File: src/rtl/dot_product_pkg.sv
// dot_product_pkg: shared state encoding and sizing helpers for the dot product engine
package dot_product_pkg;
  typedef enum logic [1:0] {IDLE, RUN, DRAIN, WRITE} state_e;
  function automatic int acc_width(int dw, int aw, int pd);
    return 2 * dw + aw + $clog2(pd) + 1;
  endfunction
  function automatic int lane_lsb(int k, int dw);
    return k * dw;
  endfunction
endpackage

File: src/rtl/dot_product_engine_lane_sum.sv
// dot_lane_sum: sum of the per-lane products of two packed SRAM words
module dot_lane_sum
  import dot_product_pkg::*;
#(
  parameter int Data_Width  = 8,
  parameter int Para_Deg    = 4,
  parameter int Signed_Mode = 0,
  localparam int SW = 2 * Data_Width + $clog2(Para_Deg) + 1
) (
  input  logic [Para_Deg*Data_Width-1:0] a_i,
  input  logic [Para_Deg*Data_Width-1:0] b_i,
  output logic [SW-1:0]                  sum_o
);
  logic signed [Data_Width:0] xa, xb;
  logic signed [SW-1:0] pa, pb;
  // one extra bit per lane lets a single signed multiplier serve both modes
  always_comb begin
    sum_o = '0;
    xa = '0;
    xb = '0;
    pa = '0;
    pb = '0;
    for (int k = 0; k < Para_Deg; k++) begin
      xa = {(Signed_Mode != 0) & a_i[lane_lsb(k, Data_Width) + Data_Width - 1], a_i[lane_lsb(k, Data_Width) +: Data_Width]};
      xb = {(Signed_Mode != 0) & b_i[lane_lsb(k, Data_Width) + Data_Width - 1], b_i[lane_lsb(k, Data_Width) +: Data_Width]};
      pa = SW'(xa);
      pb = SW'(xb);
      sum_o = sum_o + pa * pb;
    end
  end
endmodule

File: src/rtl/dot_product_engine.sv
// dot_product_engine: sequences two SRAM vector reads through a MAC and stores the scalar result
module dot_product_engine
  import dot_product_pkg::*;
#(
  parameter int Data_Width  = 8,
  parameter int Addr_Width  = 4,
  parameter int Ram_Depth   = 1 << Addr_Width,
  parameter int Para_Deg    = 4,
  parameter int Rd_Lat      = 1,
  parameter int Signed_Mode = 0,
  parameter int Acc_Width   = acc_width(Data_Width, Addr_Width, Para_Deg)
) (
  input  logic                           clk_i,
  input  logic                           rst_ni,
  input  logic                           start_i,
  input  logic [Addr_Width:0]            len_i,
  input  logic [Addr_Width-1:0]          a_base_i,
  input  logic [Addr_Width-1:0]          b_base_i,
  input  logic [Addr_Width-1:0]          out_addr_i,
  output logic                           busy_o,
  output logic                           done_o,
  output logic [Acc_Width-1:0]           result_o,
  output logic                           a_chip_select_o,
  output logic                           a_en_read_o,
  output logic [Addr_Width-1:0]          a_read_addr_o,
  input  logic [Para_Deg*Data_Width-1:0] a_read_data_i,
  output logic                           b_chip_select_o,
  output logic                           b_en_read_o,
  output logic [Addr_Width-1:0]          b_read_addr_o,
  input  logic [Para_Deg*Data_Width-1:0] b_read_data_i,
  output logic                           o_chip_select_o,
  output logic                           o_en_write_o,
  output logic [Addr_Width-1:0]          o_write_addr_o,
  output logic [Para_Deg*Data_Width-1:0] o_write_data_o
);
  localparam int WW = Para_Deg * Data_Width;
  localparam int SW = 2 * Data_Width + $clog2(Para_Deg) + 1;
  localparam logic [Addr_Width:0] DEPTH = (Addr_Width + 1)'(Ram_Depth);
  state_e state_q, state_d;
  logic [Addr_Width:0] len_q, len_d, idx_q, idx_d;
  logic [Addr_Width-1:0] a_base_q, a_base_d, b_base_q, b_base_d, out_addr_q, out_addr_d;
  logic [1:0] drn_q, drn_d;
  logic [Rd_Lat-1:0] vld_q;
  logic [Acc_Width-1:0] acc_q, acc_d, result_q, result_d, acc_ext;
  logic [SW-1:0] lane_sum;
  logic run, wr;
  dot_lane_sum #(.Data_Width(Data_Width), .Para_Deg(Para_Deg), .Signed_Mode(Signed_Mode)) u_lane_sum (
    .a_i(a_read_data_i), .b_i(b_read_data_i), .sum_o(lane_sum)
  );
  always_ff @(posedge clk_i or negedge rst_ni) begin
    if (!rst_ni) begin
      state_q <= IDLE;
      len_q <= '0;
      idx_q <= '0;
      a_base_q <= '0;
      b_base_q <= '0;
      out_addr_q <= '0;
      drn_q <= '0;
      vld_q <= '0;
      acc_q <= '0;
      result_q <= '0;
    end else begin
      state_q <= state_d;
      len_q <= len_d;
      idx_q <= idx_d;
      a_base_q <= a_base_d;
      b_base_q <= b_base_d;
      out_addr_q <= out_addr_d;
      drn_q <= drn_d;
      vld_q <= Rd_Lat'({vld_q, run});
      acc_q <= acc_d;
      result_q <= result_d;
    end
  end
  always_comb begin
    state_d = state_q;
    len_d = len_q;
    idx_d = idx_q;
    a_base_d = a_base_q;
    b_base_d = b_base_q;
    out_addr_d = out_addr_q;
    drn_d = drn_q;
    case (state_q)
      IDLE: if (start_i) begin
        state_d = (len_i == '0) ? WRITE : RUN;
        len_d = (len_i > DEPTH) ? DEPTH : len_i;
        idx_d = '0;
        a_base_d = a_base_i;
        b_base_d = b_base_i;
        out_addr_d = out_addr_i;
      end
      RUN: begin
        idx_d = idx_q + 1'b1;
        drn_d = '0;
        state_d = (idx_q == len_q - 1'b1) ? DRAIN : RUN;
      end
      DRAIN: begin
        drn_d = drn_q + 1'b1;
        state_d = (drn_q == 2'(Rd_Lat - 1)) ? WRITE : DRAIN;
      end
      default: state_d = IDLE;
    endcase
  end
  always_comb begin
    run = state_q == RUN;
    wr = state_q == WRITE;
    acc_ext = (Signed_Mode != 0) ? Acc_Width'(signed'(lane_sum)) : Acc_Width'(lane_sum);
    acc_d = (state_q == IDLE && start_i) ? '0 : vld_q[Rd_Lat-1] ? acc_q + acc_ext : acc_q;
    result_d = wr ? acc_q : result_q;
  end
  assign busy_o = state_q != IDLE;
  assign done_o = wr;
  assign result_o = result_q;
  assign a_chip_select_o = run || state_q == DRAIN;
  assign b_chip_select_o = a_chip_select_o;
  assign a_en_read_o = run;
  assign b_en_read_o = run;
  assign a_read_addr_o = run ? a_base_q + idx_q[Addr_Width-1:0] : '0;
  assign b_read_addr_o = run ? b_base_q + idx_q[Addr_Width-1:0] : '0;
  assign o_chip_select_o = wr;
  assign o_en_write_o = wr;
  assign o_write_addr_o = wr ? out_addr_q : '0;
  assign o_write_data_o = !wr ? '0 : (Signed_Mode != 0) ? WW'(signed'(acc_q)) : WW'(acc_q);
endmodule

File: config.mk
export PLATFORM = asap7
export DESIGN_NAME = dot_product_engine
export DESIGN_NICKNAME = d
export VERILOG_FILES = /design/src/rtl/dot_product_pkg.sv /design/src/rtl/dot_product_engine_lane_sum.sv /design/src/rtl/dot_product_engine.sv
export SDC_FILE = /design/constraint.sdc
export NUM_CORES = 1
export LEC_CHECK = 0
export ABC_AREA = 1
export BUFFER_PORTS_ARGS = -buffer_cell BUFx4_ASAP7_75t_R
export CAP_MARGIN = 20
export CORE_MARGIN = 1
export CORE_UTILIZATION = 35
export CORNER = WC
export CTS_CLUSTER_SIZE = 20
export DETAILED_ROUTE_END_ITERATION = 10
export PLACE_DENSITY = 0.63
export SLEW_MARGIN = 30
export SYNTH_ARGS = -nofsm -noshare
export SYNTH_HDL_FRONTEND = slang
export SYNTH_SLANG_ARGS = --single-unit
File: constraint.sdc
# times in ps, capacitances in fF
create_clock -name clk_i -period 2620 [get_ports clk_i]
set_input_delay 262 -clock clk_i [delete_from_list [all_inputs] [get_ports clk_i]]
set_output_delay 262 -clock clk_i [all_outputs]
set_load 0.5 [all_outputs]
==> results of run 1 <==
## critical path: cells and delay by family
family	cells	cell delay, ps
simple gates	9	280
compound gates	6	148
buf+inv	6	188
fa+ha+maj	12	1003
xor+xnor	2	144
## flip-flops by register name, indices dropped and copies added, names as in the netlist
| register | cells |
|---|---|
| len_q | 5 |
| a_base_q | 4 |
| drn_q | 2 |
| result_o | 23 |
| state_q | 2 |
| out_addr_q | 4 |
| b_base_q | 4 |
| vld_q | 1 |
| idx_q | 5 |
| acc_q | 23 |
## worst max-delay path by stage
stage                     end  slack (ps)  cells after the start
floorplan           acc_q[18]         646                     44
global route        acc_q[22]         531                     35
CTS                 acc_q[21]         610                     35
global placement    acc_q[21]         552                     35
finish              acc_q[21]         633                     35
detailed placement  acc_q[21]         526                     35
## layout by cell type (no fill, tap or decap), types with 8 or more instances in the layout
| cell type | Yosys | final |
|---|---|---|
| AND2x2 | 275 | 275 |
| OA21x2 | 17 | 17 |
| NAND2x1 | 145 | 145 |
| BUFx4 | 0 | 149 |
| XNOR2x2 | 18 | 18 |
| BUFx8 | 0 | 9 |
| AO32x1 | 23 | 23 |
| MAJx2 | 9 | 9 |
| AOI21x1 | 75 | 75 |
| NOR2x1 | 148 | 148 |
| AND3x1 | 17 | 17 |
| TIEHIx1 | 1 | 73 |
| NAND3x1 | 9 | 9 |
| AO21x1 | 82 | 82 |
| DFFASRHQNx1 | 73 | 73 |
| XOR2x2 | 158 | 158 |
| OR2x2 | 8 | 8 |
| INVx1 | 417 | 416 |
| TIELOx1 | 1 | 9 |
| BUFx2 | 103 | 9 |
| FAx1 | 192 | 192 |
| OAI21x1 | 68 | 68 |
## layout make-up
cell class              count  area share [%]
multi-input cells        1287           68.02
flip-flops and latches     73           12.05
inverters                 423           8.099
repair buffers            160           7.039
well taps                 180           2.285
tie cells                  82           1.561
clock buffers              11          0.8060
clock inverters             4          0.1460
## metrics by stage
step | area [um^2] | worst slack [ps] | util (%)
after detailed placement | 227.0 | 526.1 | 38.11
after floorplan | 214.5 | 645.6 | -
after global placement | 226.8 | 551.6 | 38.07
after CTS | 229.2 | 610.3 | 38.47
after global routing | 229.7 | 531.1 | 38.56
final | 229.7 | 632.9 | 38.56
## logic make-up after synthesis
logic type                 count (synthesis)
AOI/OAI and AO/OA                        290
adders and majority gates                201
DFF                                       73
buffers and inverters                    534
other                                      2
and+or+nand+nor                          619
xor gates and xnor gates                 177
## routing by layer
layer | track usage (%) | vias up
M6 | 0 | 0
M3 | 14.98 | 564
M4 | 1.693 | 81
M2 | 16.01 | 8019
M1 | - | 5386
M5 | 1.043 | 0
M7 | 0 | -
==> impl_metrics.env, run 1 <==
export IMPL_postRouteAntennaNets=0
export IMPL_multi_input_area_um2=156.3
export IMPL_drive_above_1_share_pct=33.33
export IMPL_grt_remaining_overflow=0
export IMPL_slew_headroom_pct=37.48
export IMPL_cts_setup_buffers=0
export IMPL_synthTopCellsByArea="FAx1 (19%), DFFASRHQNx1 (13%), XOR2x2 (12%)"
export IMPL_async_reset_ff_share_pct=100.0
export IMPL_drt_m2_wl_um=1481
export IMPL_finClkSkew_ps=4.529
export IMPL_start_util_pct=35.43
export IMPL_rsz0062_at_grt="no"
export IMPL_min_delay_start="acc_q[7]"
export IMPL_synth_seq_area_share_pct=13.11
export IMPL_final_cells=2220
export IMPL_rows=90
export IMPL_drc=0
export IMPL_grt_util_all_layers_pct=6.984
export IMPL_whs_endpoint="acc_q[7]"
export IMPL_r2r_start="acc_q[0]"
export IMPL_synthXorXnorAreaFrac_pct=13.46
export IMPL_fill_cells=2981
export IMPL_ctsResizeCount=0
export IMPL_critPathKind="primary input to register"
export IMPL_port_buffers=149
export IMPL_die_w_um=26.56
export IMPL_crit_fanout=8
export IMPL_finalCritPeriodShare_pct=75.84
export IMPL_synth_comb_area_leader="simple AND/OR/NAND/NOR gates"
export IMPL_fin_crit_ps=1987
export IMPL_cts_max_level=3
export IMPL_cp_slowest_stage_delay_ps=114
export IMPL_worstMarginPinSlew_ps=200.1
export IMPL_crit_top_cell="FAx1"
export IMPL_hold_violations=0
export IMPL_cp_startpoint="b_read_data_i[11]"
export IMPL_synth_compound_area_share_pct=15.17
export IMPL_startpoint_type="primary input"
export IMPL_cts_tree="done"
export IMPL_grt_pass1_vias=14010
export IMPL_die_area_um2=705.2
export IMPL_antenna_cells=0
export IMPL_io_pin_count=159
export IMPL_cp_required_ps=2664
export IMPL_nets=2312
export IMPL_core_um2=595.7
export IMPL_arrival_ps=2031
export IMPL_area_growth_pct=8.849
export IMPL_finalWirelength_um=3928
export IMPL_viasPerCell=6.329
export IMPL_crit_slowest_cell="FAx1"
export IMPL_route_m4_wl_um=327
export IMPL_die_h_um=26.56
export IMPL_finalSetupViolCount=0
export IMPL_synth_top_area_cell="FAx1"
export IMPL_numCtsBuffers=9
export IMPL_whs_ps=82.40
export IMPL_regArea_um2=27.67
export IMPL_grt_max_degree=47
export IMPL_dp_hpwl_um=3519
export IMPL_ys_warn_count=1
export IMPL_drt_pass1_iter_count=4
export IMPL_synth_seq_cells=73
export IMPL_regToRegEndpoint="acc_q[22]"
export IMPL_worstRegToRegCells=24
export IMPL_place_congestion=0.5790
export IMPL_wire_per_inst_um=1.769
export IMPL_syn_mean_instance_area_um2=0.1113
export IMPL_postSynthCellCount=1896
export IMPL_synthTopCellsByCount="INVx1 (417), AND2x2 (275), FAx1 (192), XOR2x2 (158), NOR2x1 (148)"
export IMPL_highest_layer="M5"
export IMPL_slew_violations=0
export IMPL_status="completed"
export IMPL_via_count=14050
export IMPL_placed_cells=2200
export IMPL_synth_top_area_share_pct=18.57
export IMPL_holdPathStages=1
export IMPL_cp_end_kind="register"
export IMPL_max_freq_ghz=0.5033
export IMPL_synth_adder_area_share_pct=19.13
export IMPL_postCtsHoldBufs=0
export IMPL_root_buffer="BUFx8"
export IMPL_cts_sinks=73
export IMPL_synthFlopType="DFFASRHQNx1"
export IMPL_insertion_delay_ps=77
export IMPL_synth_simple_area_share_pct=26.28
export IMPL_m3_length_um=2048
export IMPL_setup_tns_ps=0
export IMPL_clockBufferDepth=2
export IMPL_clk_pin_slew_ps=24
export IMPL_synth_cell_type_count=39
export IMPL_grt_pass1_wl_um=6641
export IMPL_hold_class="register to register"
export IMPL_yosysMostFrequentCell="INVx1"
export IMPL_r2r_slack_ps=1657
export IMPL_syn_area_um2=211.0
export IMPL_drt_iter0_drc=252
export IMPL_cap_violations=0
Power of run 1 is not shown: default switching activity piles up to over one toggle a cycle in this logic, so the estimate is an artifact.
==> inputs of run 2 (changes only) <==
Settings changed: PLACE_DENSITY 0.63 to 0.65.
Clock period 2620 ps to 1680 ps, I/O delays scaled along.
==> impl_metrics.env, run 2 (same netlist as run 1, synthesis figures left out) <==
export IMPL_status="finished with violations"
export IMPL_failed_checks="negative setup slack"
export IMPL_final_area_um2=254.9
export IMPL_cts_max_level=3
export IMPL_drt_iter0_drc=252
export IMPL_cp_top_family="adder cells"
export IMPL_m3_length_um=2211
export IMPL_regToRegEndpoint="acc_q[18]"
export IMPL_cap_violations=0
export IMPL_whs_endpoint="acc_q[7]"
export IMPL_clockBufferDepth=2
export IMPL_arrival_ps=1823
export IMPL_drt_m2_wl_um=1522
export IMPL_start_util_pct=35.43
export IMPL_die_w_um=26.56
export IMPL_postCtsHoldBufs=0
export IMPL_area_growth_pct=20.77
export IMPL_finClkSkew_ps=4.859
export IMPL_fin_crit_ps=1776
export IMPL_finalCritPeriodShare_pct=105.7
export IMPL_drt_pass1_iter_count=4
export IMPL_setup_ws_ps=-96.27
export IMPL_root_buffer="BUFx8"
export IMPL_hold_class="register to register"
export IMPL_drive_above_1_share_pct=42.23
export IMPL_finalSetupViolCount=10
export IMPL_hold_violations=0
export IMPL_route_m4_wl_um=360
export IMPL_cp_end_kind="register"
export IMPL_final_cell_mix="INVx1 (411), AND2x2 (264), BUFx2 (252)"
export IMPL_rsz0062_at_grt="yes"
export IMPL_grt_max_degree=47
export IMPL_dp_hpwl_um=3776
export IMPL_r2r_slack_ps=737
export IMPL_antenna_cells=0
export IMPL_rows=90
export IMPL_wire_per_inst_um=1.656
export IMPL_clk_pin_slew_ps=26
export IMPL_cts_tree="done"
export IMPL_place_congestion=0.5876
export IMPL_crit_buf_inv=10
export IMPL_cp_slowest_stage_delay_ps=90
export IMPL_finalWirelength_um=4168
export IMPL_port_buffers=149
export IMPL_slew_headroom_pct=35.45
export IMPL_worstRegToRegCells=24
export IMPL_nets=2608
export IMPL_via_count=15170
export IMPL_worstMarginPinSlew_ps=206.6
export IMPL_final_common_cell="INVx1"
export IMPL_holdPathStages=1
export IMPL_crit_fanout=5
export IMPL_die_h_um=26.56
export IMPL_postRouteAntennaNets=0
export IMPL_cp_required_ps=1726
export IMPL_insertion_delay_ps=78
export IMPL_numCtsBuffers=9
export IMPL_critPathKind="primary input to register"
export IMPL_postPlaceCellArea_um2=248.5
export IMPL_max_freq_ghz=0.5630
export IMPL_viasPerCell=6.025
export IMPL_grt_util_all_layers_pct=7.393
export IMPL_grt_pass1_vias=15220
export IMPL_grt_pass1_wl_um=7029
export IMPL_min_delay_start="acc_q[7]"
export IMPL_r2r_start="acc_q[0]"
export IMPL_core_um2=595.7
export IMPL_grt_remaining_overflow=0
export IMPL_io_pin_count=159
export IMPL_die_area_um2=705.2
export IMPL_slew_violations=0
export IMPL_drc=0
export IMPL_crit_slowest_cell="FAx1"
export IMPL_cts_sinks=73
export IMPL_startpoint_type="primary input"
==> run 2: worst max-delay path by stage <==
stage / from / to / slack [ps] / cells after the start
3_5_place_dp: a_read_data_i[9] / acc_q[21] / -257 / 44
3_3_place_gp: a_read_data_i[9] / acc_q[18] / -220 / 44
4_1_cts: a_read_data_i[9] / acc_q[20] / -112 / 44
2_1_floorplan: a_read_data_i[9] / acc_q[22] / -173 / 42
5_1_grt: b_read_data_i[11] / acc_q[21] / -176 / 37
6_report: a_read_data_i[9] / acc_q[20] / -96 / 43
==> run 2: layer usage <==
layer  part of all wire, %  vias to the layer above  global-route usage (%)
M1                       -                     5981                       -
M2                      37                     8489                   16.44
M3                      53                      611                   16.32
M4                     8.6                       84                   1.819
M5                     1.8                        0                   1.015
M6                       0                        0                       0
M7                       0                        -                       0
==> run 2: repair_timing <==
| item | in CTS | in global routing |
|---|---|---|
| pin swaps | 48 | 40 |
| setup buffers | 13 | 14 |
| setup endpoints to repair | 12 | 12 |
| gates resized for setup | 23 | 23 |
==> run 2: metrics by stage <==
step | utilization, % | worst slack (ps) | hold slack, ps | setup TNS, ps | std cells
CTS | 42.48 | -111.6 | 83.31 | -854.5 | 2506
global route | 42.79 | -175.9 | 85.27 | -1547 | 2517
finish | 42.79 | -96.27 | 83.06 | -728.7 | 2517
floorplan | - | -173.4 | 78.77 | -1260 | 1976
detailed placement | 41.72 | -256.6 | 83.34 | -2557 | 2477
global placement | 41.68 | -220.5 | 81.92 | -2044 | 2474
==> run 2: worst reg2reg max path, stage delays in order (launching register included) <==
cell and delay [ps]:
DFFASRHQNx1 87, INVx1 30, NAND2x1 27, FAx1 63, FAx1 69, OR3x1 63
OAI21x1 28, FAx1 41, FAx1 62, FAx1 43, INVx1 33, NAND3x1 22
AND2x2 34, AOI21x1 25, NAND3x1 24, AOI21x1 28, NAND2x1 24, NOR2x1 24
INVx1 18, NAND2x1 26, OAI21x1 25, AOI21x1 35, NAND2x1 26, AO21x1 41
NOR2x1 16
==> run 2: cell type report <==
class / instances / area [um^2]
inverters: 423 / 18.68
repair buffers: 456 / 39.89
fillers: 3005 / 340.9
multi-input cells: 1287 / 157.1
flip-flops and latches: 73 / 27.67
clock buffers: 12 / 2.056
well taps: 180 / 5.249
clock inverters: 4 / 0.6124
tie cells: 82 / 3.587
Power of run 2 is left out for the same reason.
==> inputs of run 3 (changes only) <==
Settings changed: PLACE_DENSITY 0.65 to 0.6.
==> impl_metrics.env, run 3 (same netlist as run 1, synthesis figures left out) <==
export IMPL_status="finished with violations"
export IMPL_failed_checks="negative setup slack"
export IMPL_grt_util_all_layers_pct=7.371
export IMPL_dp_slack_ps=-255.5
export IMPL_cts_max_level=3
export IMPL_root_buffer="BUFx8"
export IMPL_via_count=15000
export IMPL_postRouteAntennaNets=0
export IMPL_whs_ps=83.00
export IMPL_cts_sinks=73
export IMPL_setup_ws_ps=-95.68
export IMPL_cap_violations=0
export IMPL_max_freq_ghz=0.5632
export IMPL_start_util_pct=35.43
export IMPL_dp_hpwl_um=3745
export IMPL_die_w_um=26.56
export IMPL_holdPathStages=1
export IMPL_die_area_um2=705.2
export IMPL_arrival_ps=1822
export IMPL_wire_per_inst_um=1.625
export IMPL_final_common_cell="INVx1"
export IMPL_worstRegToRegCells=24
export IMPL_numCtsBuffers=9
export IMPL_grt_pass1_wl_um=6986
export IMPL_min_delay_start="acc_q[5]"
export IMPL_drt_m2_wl_um=1621
export IMPL_cp_required_ps=1726
export IMPL_core_um2=595.7
export IMPL_final_cell_mix="INVx1 (408), AND2x2 (264), BUFx2 (258)"
export IMPL_regToRegEndpoint="acc_q[18]"
export IMPL_finalCritPeriodShare_pct=105.7
export IMPL_cp_end_kind="register"
export IMPL_insertion_delay_ps=78
export IMPL_r2r_slack_ps=737
export IMPL_die_h_um=26.56
export IMPL_postCtsHoldBufs=0
export IMPL_clockBufferDepth=2
export IMPL_crit_buf_inv=13
export IMPL_antenna_cells=0
export IMPL_critPathKind="primary input to register"
export IMPL_port_buffers=149
export IMPL_drt_pass1_iter_count=4
export IMPL_io_pin_count=159
export IMPL_cts_tree="done"
export IMPL_nets=2625
export IMPL_grt_pass1_vias=15220
export IMPL_place_congestion=0.5791
export IMPL_hold_violations=0
export IMPL_crit_fanout=4
export IMPL_crit_top_cell="FAx1"
export IMPL_finClkSkew_ps=5.355
export IMPL_hold_class="register to register"
export IMPL_route_m4_wl_um=275
export IMPL_grt_remaining_overflow=0
export IMPL_drc=0
export IMPL_cp_slowest_stage_delay_ps=114
export IMPL_crit_cells=44
export IMPL_worstMarginPinSlew_ps=210.2
export IMPL_finalWirelength_um=4117
export IMPL_final_util_pct=42.90
export IMPL_drt_iter0_drc=301
export IMPL_finalSetupViolCount=10
export IMPL_grt_max_degree=52
export IMPL_clk_pin_slew_ps=25
export IMPL_crit_slowest_cell="FAx1"
export IMPL_m3_length_um=2150
export IMPL_setup_tns_ps=-701.3
export IMPL_drive_above_1_share_pct=42.97
export IMPL_fin_crit_ps=1776
export IMPL_startpoint_type="primary input"
export IMPL_area_growth_pct=21.08
export IMPL_cp_top_family="adder cells"
export IMPL_slew_violations=0
export IMPL_viasPerCell=5.920
export IMPL_rows=90
export IMPL_whs_endpoint="acc_q[5]"
export IMPL_rsz0062_at_grt="yes"
export IMPL_r2r_start="acc_q[0]"
export IMPL_slew_headroom_pct=34.32
==> run 3: how the worst max path moves through the flow <==
stage                           startpoint         to  slack, ps
after floorplan           a_read_data_i[9]  acc_q[22]       -173
after global placement    a_read_data_i[9]  acc_q[18]       -245
after detailed placement  a_read_data_i[9]  acc_q[18]       -255
after CTS                 a_read_data_i[9]  acc_q[18]       -104
after global routing      a_read_data_i[9]  acc_q[18]       -171
final                     a_read_data_i[9]  acc_q[18]        -96
==> run 3: what timing repair did <==
item,in CTS,in global routing
pin swaps,59,70
setup endpoints to repair,12,12
gates resized for setup,25,31
setup buffers,15,13
==> run 3: final cells by class <==
class                      count  area (um^2)
fill                        3137        340.2
multi-input combinational   1287        157.4
timing repair buffer         473        40.71
sequential                    73        27.67
inverter                     423        18.72
tap                          180        5.249
tie                           82        3.587
clock buffer                  11        1.823
clock inverter                 4       0.3499
==> run 3: per-stage QoR <==
step	area, um^2	instances
floorplan	215.6	1976
global placement	249.3	2487
detailed placement	249.5	2490
CTS	253.7	2520
global route	255.5	2533
finish	255.5	2533
==> run 3: routing by layer <==
layer	vias to the layer above	global-route usage, %	share of wire (%)
M1	6013	-	-
M2	8372	17.09	39
M3	534	16.08	52
M4	77	1.299	6.7
M5	0	1.032	1.7
M6	0	0	0
M7	-	0	0
Power of run 3 is left out for the same reason.
